**src/rtl/ghost_move_sel.sv**
```systemverilog
// Picks a ghost's next grid step: reads the four orthogonal map neighbours
// and returns the reachable one with the smallest distance to pacman.
module ghost_move_sel #(
  parameter int RD_LAT = 2
) (
  input  logic       CLOCK_50,
  input  logic       reset,
  input  logic       map_ready,
  input  logic       start,
  input  logic [5:0] ghost_x,
  input  logic [4:0] ghost_y,
  input  logic [7:0] data,
  output logic [5:0] rdaddr_x,
  output logic [4:0] rdaddr_y,
  output logic [5:0] next_x,
  output logic [4:0] next_y,
  output logic       busy,
  output logic       done
);

  typedef enum logic [2:0] {S_IDLE, S_ISSUE, S_WAIT, S_EVAL, S_DONE} state_t;

  localparam logic [1:0] WAIT_LAST = (RD_LAT >= 2) ? 2'(RD_LAT - 2) : 2'd0;
  localparam logic [7:0] SEED_VAL  = 8'd253;

  state_t     r_state, w_next;
  logic [5:0] r_gx, r_bx, r_rdx, r_nx;
  logic [4:0] r_gy, r_by, r_rdy, r_ny;
  logic [7:0] r_best;
  logic [1:0] r_dir, r_wcnt;
  logic       r_busy, r_done;

  logic [6:0] w_cx, w_cy;
  logic       w_oob, w_accept;

  assign w_accept = start && map_ready;

  // Candidate for the current direction, widened so that 0-1 lands far out of range.
  always_comb begin
    w_cx = {1'b0, r_gx};
    w_cy = {2'b0, r_gy};
    case (r_dir)
      2'd0:    w_cy = {2'b0, r_gy} - 7'd1;
      2'd1:    w_cx = {1'b0, r_gx} - 7'd1;
      2'd2:    w_cy = {2'b0, r_gy} + 7'd1;
      default: w_cx = {1'b0, r_gx} + 7'd1;
    endcase
    w_oob = (w_cx > 7'd39) || (w_cy > 7'd29);
  end

  always_ff @(posedge CLOCK_50) begin
    if (reset) r_state <= S_IDLE;
    else       r_state <= w_next;
  end

  always_comb begin
    w_next = r_state;
    case (r_state)
      S_IDLE:  if (w_accept) w_next = S_ISSUE;
      S_ISSUE: w_next = (RD_LAT == 1) ? S_EVAL : S_WAIT;
      S_WAIT:  if (r_wcnt == WAIT_LAST) w_next = S_EVAL;
      S_EVAL:  w_next = (r_dir == 2'd3) ? S_DONE : S_ISSUE;
      S_DONE:  w_next = S_IDLE;
      default: w_next = S_IDLE;
    endcase
  end

  always_ff @(posedge CLOCK_50) begin
    if (reset) begin
      r_gx   <= '0;
      r_gy   <= '0;
      r_bx   <= '0;
      r_by   <= '0;
      r_rdx  <= '0;
      r_rdy  <= '0;
      r_nx   <= '0;
      r_ny   <= '0;
      r_best <= '0;
      r_dir  <= '0;
      r_wcnt <= '0;
      r_busy <= 1'b0;
      r_done <= 1'b0;
    end else begin
      r_done <= 1'b0;
      // Cleared before the case so a back-to-back accept can set it again.
      if (r_done) r_busy <= 1'b0;
      case (r_state)
        S_IDLE: begin
          if (w_accept) begin
            r_gx   <= ghost_x;
            r_gy   <= ghost_y;
            r_bx   <= ghost_x;
            r_by   <= ghost_y;
            r_best <= SEED_VAL;
            r_dir  <= 2'd0;
            r_busy <= 1'b1;
          end
        end
        S_ISSUE: begin
          r_wcnt <= '0;
          if (!w_oob) begin
            r_rdx <= w_cx[5:0];
            r_rdy <= w_cy[4:0];
          end
        end
        S_WAIT: r_wcnt <= r_wcnt + 2'd1;
        S_EVAL: begin
          // Seed of 253 rejects walls, ghosts and reversal; strict < keeps the earlier tie.
          if (!w_oob && (data < r_best)) begin
            r_best <= data;
            r_bx   <= w_cx[5:0];
            r_by   <= w_cy[4:0];
          end
          r_dir <= r_dir + 2'd1;
        end
        S_DONE: begin
          r_nx   <= r_bx;
          r_ny   <= r_by;
          r_done <= 1'b1;
        end
        default: ;
      endcase
    end
  end

  assign rdaddr_x = r_rdx;
  assign rdaddr_y = r_rdy;
  assign next_x   = r_nx;
  assign next_y   = r_ny;
  assign busy     = r_busy;
  assign done     = r_done;

endmodule
```
**config.mk**
```make
export PLATFORM = asap7
export DESIGN_NAME = ghost_move_sel
export DESIGN_NICKNAME = d
export VERILOG_FILES = /design/src/rtl/ghost_move_sel.sv
export SDC_FILE = /design/constraint.sdc
export NUM_CORES = 1
export LEC_CHECK = 0
export ABC_AREA = 0
export BUFFER_PORTS_ARGS = -buffer_cell BUFx2_ASAP7_75t_R
export CAP_MARGIN = 40
export CORE_UTILIZATION = 57
export CORNER = WC
export CTS_CLUSTER_DIAMETER = 25
export DETAILED_ROUTE_END_ITERATION = 7
export PLACE_DENSITY_LB_ADDON = 0.08
export SYNTH_ARGS = -nofsm -noshare
export SYNTH_HDL_FRONTEND = slang
export SYNTH_SLANG_ARGS = --single-unit
```
**constraint.sdc**
```tcl
# times in ps, capacitances in fF
create_clock -name CLOCK_50 -period 814 [get_ports CLOCK_50]
set_input_delay 40.7 -clock CLOCK_50 [delete_from_list [all_inputs] [get_ports CLOCK_50]]
set_output_delay 40.7 -clock CLOCK_50 [all_outputs]
set_load 5 [all_outputs]
```
==> flow_metrics.tcl, run 1 <==
set metrics [dict create \
    wl_m2_um 448 \
    cts_setup_buffers 0 \
    worst_slew_pin_slew_ps 237 \
    setup_tns_ps 0 \
    power_density_mw_per_mm2 3960 \
    grt_use_total_pct 9.85 \
    wl_per_cell_um 2.02 \
    crit_type "flop to flop" \
    syn_inst 472 \
    grt_setup_unrepaired "false" \
    avgSynthCellArea_um2 0.120 \
    cts_sinks 61 \
    synth.area.top_cells "DFFHQNx1 (32%), OA211x2 (8.3%), BUFx2 (7.4%)" \
    cts_tree "built" \
    slew_headroom_pct 25.9 \
    ctsResizeCount 0 \
    clkSlewWorstSetupHoldPaths_ps 48 \
    peakVddDrop_mv 1.44 \
    antenna_left 0 \
    finalSetupViolations 0 \
    die_h_um 12.0 \
    p_leak_nw 726 \
    hold_class "input port to flop" \
    synth.cell_area_um2 56.5 \
    cts_root_buffer "BUFx2" \
    chipWidth_um 12.0 \
    pre_cts_ws_ps 99.4 \
    first_pass_iters 4 \
    grt_pass1_wl_um 1780 \
    final_cell_mix "BUFx2 (74), DFFHQNx1 (61), INVx1 (47)" \
    grt_max_degree 47 \
    timing.hold.ws_ps 5.68 \
    required_ps 906 \
    arrival_ps 818 \
    drv_slew 0 \
    viasPerCell 7.67 \
    crit_path_max_fanout 16 \
    dp_hpwl_um 773 \
    yosysTopAreaCellShare_pct 31.5 \
    timing.final.hold_violations 0 \
    endpoint_kind "flop" \
    totalWireLength_um 1120 \
    yosysSeqAreaShare_pct 31.5 \
    fin_skew_ps 9.80 \
    fin_crit_ps 726 \
    area_growth_pct 3.85 \
    utilization_pct 61.0 \
    period_share_pct 89.2 \
    coreArea_um2 96.1 \
    die-area_um2 143 \
    port_buffers 46 \
    synth_top_cell_by_area "DFFHQNx1" \
    initial_core_util_pct 58.8 \
    synth_seq_cells 61 \
    m4_length_um 107 \
    m3WireLength_um 522 \
    clk_latency_ps 96 \
    ioPinCount 47 \
    nets 499 \
    dr.first_iter.drc_count 111 \
    gp_congestion 0.540 \
    final_common_cell "BUFx2" \
    rows 36 \
    drc 0 \
    max_cap_viol_count 0 \
    h-tree-depth 3 \
    cp-start-kind "flop" \
    vias 4234 \
    mappedNetlistNets 496 \
    synth.distinct_cells 35 \
    fmax_mhz 1380 \
    grt-ovfl-total 0 \
    grt_pass1_vias 3776 \
    finalWorstSetupSlack_ps 88.0 \
    ys.warnings.count 1 \
    cts_buffers 9 \
    clock_path_buffers 2 \
    status "finished clean" \
    drive_above_1_share_pct 36.5 \
    antenna_cells 0 \
]
==> report_power, final <==
group	total [mW]	internal, mW	switching (mW)
logic	0.0894	0.0402	0.0486
clock network	0.0429	0.0175	0.0254
registers	0.0998	0.0889	0.0108
total	0.232	0.147	0.0848
==> stage by stage <==
stage	area (µm²)	power (mW)	std cells
floorplan	56.5	0.189	472
global placement	56.6	0.190	527
detailed placement	56.6	0.191	527
CTS	58.6	0.232	552
global route	58.6	0.240	552
finish	58.6	0.232	552
==> routing by layer <==
metal	vias up	share of wire, %	global-route usage, %
M1	1647	-	-
M2	2295	40	23.0
M3	255	47	18.9
M4	37	9.6	2.99
M5	0	3.2	3.39
M6	0	0	0
M7	-	0	0
==> cell usage after synthesis (all sizes together) <==
| library cell | count |
|---|---|
| AND2 | 13 |
| AND3 | 11 |
| AND4 | 6 |
| AND5 | 19 |
| AO21 | 27 |
| AO22 | 2 |
| AO221 | 3 |
| AO32 | 8 |
| AOI21 | 5 |
| AOI211 | 3 |
| AOI221 | 2 |
| BUF | 73 |
| DFFHQN | 61 |
| FA | 1 |
| INV | 48 |
| MAJ | 1 |
| NAND2 | 37 |
| NAND3 | 3 |
| NOR2 | 17 |
| OA21 | 21 |
| OA211 | 40 |
| OA222 | 3 |
| OA31 | 1 |
| OAI21 | 4 |
| OAI22 | 4 |
| OR2 | 5 |
| OR3 | 38 |
| OR4 | 6 |
| OR5 | 1 |
| XNOR2 | 5 |
| XOR2 | 4 |
==> state kept, by name (all words and copies together) (netlist names), 2 cells and up <==
signal    count
next_x        6
next_y        5
r_best        8
r_bx          6
r_by          5
r_dir         2
r_gx          6
r_gy          5
r_state       3
r_wcnt        2
rdaddr_x      6
rdaddr_y      5
==> final cells by class <==
type | instances | area, µm²
Clock buffer | 13 | 1.12
Clock inverter | 3 | 0.219
Fill cell | 546 | 37.4
Inverter | 48 | 2.11
Multi-Input combinational cell | 290 | 30.5
Sequential cell | 61 | 17.8
Tap cell | 72 | 2.10
Timing Repair Buffer | 65 | 4.77
==> critical path, stage by stage (launching register included) <==
cell and delay (ps):
DFFHQNx1 88, INVx1 44, NAND2x1 32, INVx1 28, FAx1 62, OR4x1 69
OA21x2 32, OR3x1 51, AO22x1 47, AO221x1 91, BUFx3 71, OA211x2 58
OR3x1 46
==> logic make-up (layout without fill, tap and decap cells) <==
kind of cell	Yosys count	in the layout	synth area share, %
xor gates and xnor gates	9	9	2.56
AOI/OAI and AO/OA	123	123	25.0
buffers and inverters	121	129	14.4
and+or+nand+nor	156	156	25.9
DFF	61	61	31.5
adders and majority gates	2	2	0.594
==> worst paths after layout <==
| path | from | end | slack (ps) | cells after the start |
|---|---|---|---|---|
| max | r_dir[0]$_SDFFE_PP0P_ | r_by[2]$_SDFFE_PP0P_ | 88 | 12 |
| min | reset | r_dir[0]$_SDFFE_PP0P_ | 6 | 2 |
| min reg2reg | rdaddr_x[2]$_SDFFE_PP0P_ | rdaddr_x[2]$_SDFFE_PP0P_ | 103 | 2 |
| max reg2reg | r_dir[0]$_SDFFE_PP0P_ | r_by[2]$_SDFFE_PP0P_ | 88 | 12 |
==> repair_timing <==
action,in CTS,in global routing
setup endpoints to repair,0,0
hold buffers,9,0
hold endpoints to repair,9,0
No activity file was read; power rests on OpenSTA's default activity.
==> inputs of run 2 (changes only) <==
--- a/config.mk
+++ b/config.mk
@@ -8,10 +8,11 @@
 export ABC_AREA = 0
 export BUFFER_PORTS_ARGS = -buffer_cell BUFx2_ASAP7_75t_R
 export CAP_MARGIN = 40
-export CORE_UTILIZATION = 57
+export CORE_UTILIZATION = 59
 export CORNER = WC
 export CTS_CLUSTER_DIAMETER = 25
 export DETAILED_ROUTE_END_ITERATION = 7
+export GPL_ROUTABILITY_DRIVEN = 0
 export PLACE_DENSITY_LB_ADDON = 0.08
 export SYNTH_ARGS = -nofsm -noshare
 export SYNTH_HDL_FRONTEND = slang
==> run 2 against run 1 <==
Net effect: register-to-register slack worse by 2 ps; largest cell class unchanged; final cell count shrank 0.54%; combinational power barely moved; sequential share of layout area is 0.20 points lower; sequential power barely moved; fmax decreased by 0.33%; clock skew decreased by 0.40 ps; die area shrank 2.8%.
==> flow_metrics.tcl, run 2 (same netlist as run 1, synthesis figures left out) <==
set metrics [dict create \
    fmax_mhz 1370 \
    endpoint_kind "flop" \
    peakVddDrop_mv 1.55 \
    cts_tree "built" \
    finalSetupViolations 0 \
    setup_tns_ps 0 \
    top_register "r_best" \
    drv_slew 0 \
    arrival_ps 816 \
    clkSlewWorstSetupHoldPaths_ps 49 \
    die_h_um 11.8 \
    wl_per_cell_um 2.01 \
    ioPinCount 47 \
    first_pass_iters 4 \
    power_density_mw_per_mm2 4140 \
    cts_setup_buffers 0 \
    timing.final.hold_violations 0 \
    cts_sinks 61 \
    port_buffers 46 \
    p_leak_nw 737 \
    hold_class "input port to flop" \
    grt_max_degree 45 \
    antenna_left 0 \
    clk_latency_ps 93 \
    p_seq_share_pct 40.8 \
    max_cap_viol_count 0 \
    drc 0 \
    pwr-share-comb_pct 36.4 \
    period_share_pct 89.5 \
    area_growth_pct 4.54 \
    grt_use_total_pct 9.78 \
    required_ps 901 \
    chipWidth_um 11.8 \
    cts_buffers 9 \
    crit_path_max_fanout 16 \
    antenna_cells 0 \
    initial_core_util_pct 61.5 \
    worst_slew_pin_slew_ps 228 \
    coreArea_um2 91.9 \
    vias 4159 \
    slew_headroom_pct 28.8 \
    switching_share_pct 34.6 \
    grt_setup_unrepaired "false" \
    clock_path_buffers 2 \
    viasPerCell 7.58 \
    drive_above_1_share_pct 36.3 \
    nets 499 \
    status "finished clean" \
    cts_root_buffer "BUFx2" \
    power_frac_clock_pct 22.7 \
    grt_pass1_wl_um 1770 \
    internal_power_uw 159 \
    grt-ovfl-total 0 \
    rows 35 \
    final_common_cell "BUFx2" \
    totalWireLength_um 1100 \
    dr.first_iter.drc_count 122 \
    h-tree-depth 3 \
    dp_hpwl_um 768 \
    fin_crit_ps 728 \
    largest_reg_flops 8 \
    grt_pass1_vias 3777 \
    cp-start-kind "flop" \
    final_cell_mix "BUFx2 (73), DFFHQNx1 (61), INVx1 (47)" \
    fin_skew_ps 9.40 \
    ff2ff_path_depth 12 \
    utilization_pct 64.3 \
    power.switching_uw 84.6 \
    r2r_slack_ps 86 \
    min_path_cells 2 \
    crit_type "flop to flop" \
    die-area_um2 139 \
]
-- run 2: cell types whose count changed in the layout (fill, tap and decap cells not counted) --
cell,before,now
INVx3,3,1
BUFx10,1,2
BUFx3,2,1
BUFx4f,1,2
BUFx24,0,1
BUFx2,74,73
-- run 2: final timing paths --
kind,from,to
max reg2reg,r_dir[0]$_SDFFE_PP0P_,r_by[2]$_SDFFE_PP0P_
max,r_dir[0]$_SDFFE_PP0P_,r_by[2]$_SDFFE_PP0P_
min,reset,r_dir[0]$_SDFFE_PP0P_
min reg2reg,rdaddr_x[2]$_SDFFE_PP0P_,rdaddr_x[2]$_SDFFE_PP0P_
-- run 2: stage by stage --
stage          power [mW]  area, µm²  std cells  hold WS, ps  setup slack [ps]
2_1_floorplan       0.189       56.5        472         77.4               125
3_3_place_gp        0.190       56.6        525         98.5               113
3_5_place_dp        0.191       56.6        525         99.4               101
4_1_cts             0.244       58.9        548         1.35              88.8
5_1_grt             0.252       59.0        549         3.01              65.6
6_report            0.245       59.0        549         7.55              85.6
-- run 2: critical path: stages (launching register included) --
cell	delay, ps
DFFHQNx1	89
INVx1	45
NAND2x1	31
INVx1	29
FAx1	61
OR4x1	69
OA21x2	32
OR3x1	51
AO22x1	46
AO221x1	91
BUFx3	71
OA211x2	58
OR3x1	46
-- run 2: what timing repair did --
| action | CTS | global route |
|---|---|---|
| endpoints found under the hold margin | 8 | 1 |
| resized for setup | 0 | 0 |
| endpoints found under the setup margin | 0 | 0 |
| hold buffers | 8 | 1 |
-- run 2: metal layers --
layer / routed length, µm / up-vias / GRT usage, %
M4: 101 / 32 / 2.60
M3: 517 / 251 / 18.8
M2: 450 / 2229 / 23.6
M1: - / 1647 / -
M7: 0 / - / 0
M5: 32 / 0 / 2.84
M6: 0 / 0 / 0
-- run 2: area by class of cell --
cell class / count / area (µm²)
clock inverters: 1 / 0.0729
inverters: 48 / 2.11
repair buffers: 65 / 4.75
flip-flops and latches: 61 / 17.8
clock buffers: 14 / 1.74
well taps: 70 / 2.04
fillers: 530 / 32.8
multi-input cells: 290 / 30.5
-- run 2: power groups by stage --
stage	combinational (mW)	sequential, mW	clock, mW
floorplan	0.0891	0.0994	0
global placement	0.0869	0.103	0
detailed placement	0.0878	0.103	0
CTS	0.0885	0.0998	0.0560
global route	0.0928	0.101	0.0580
finish	0.0891	0.0998	0.0556
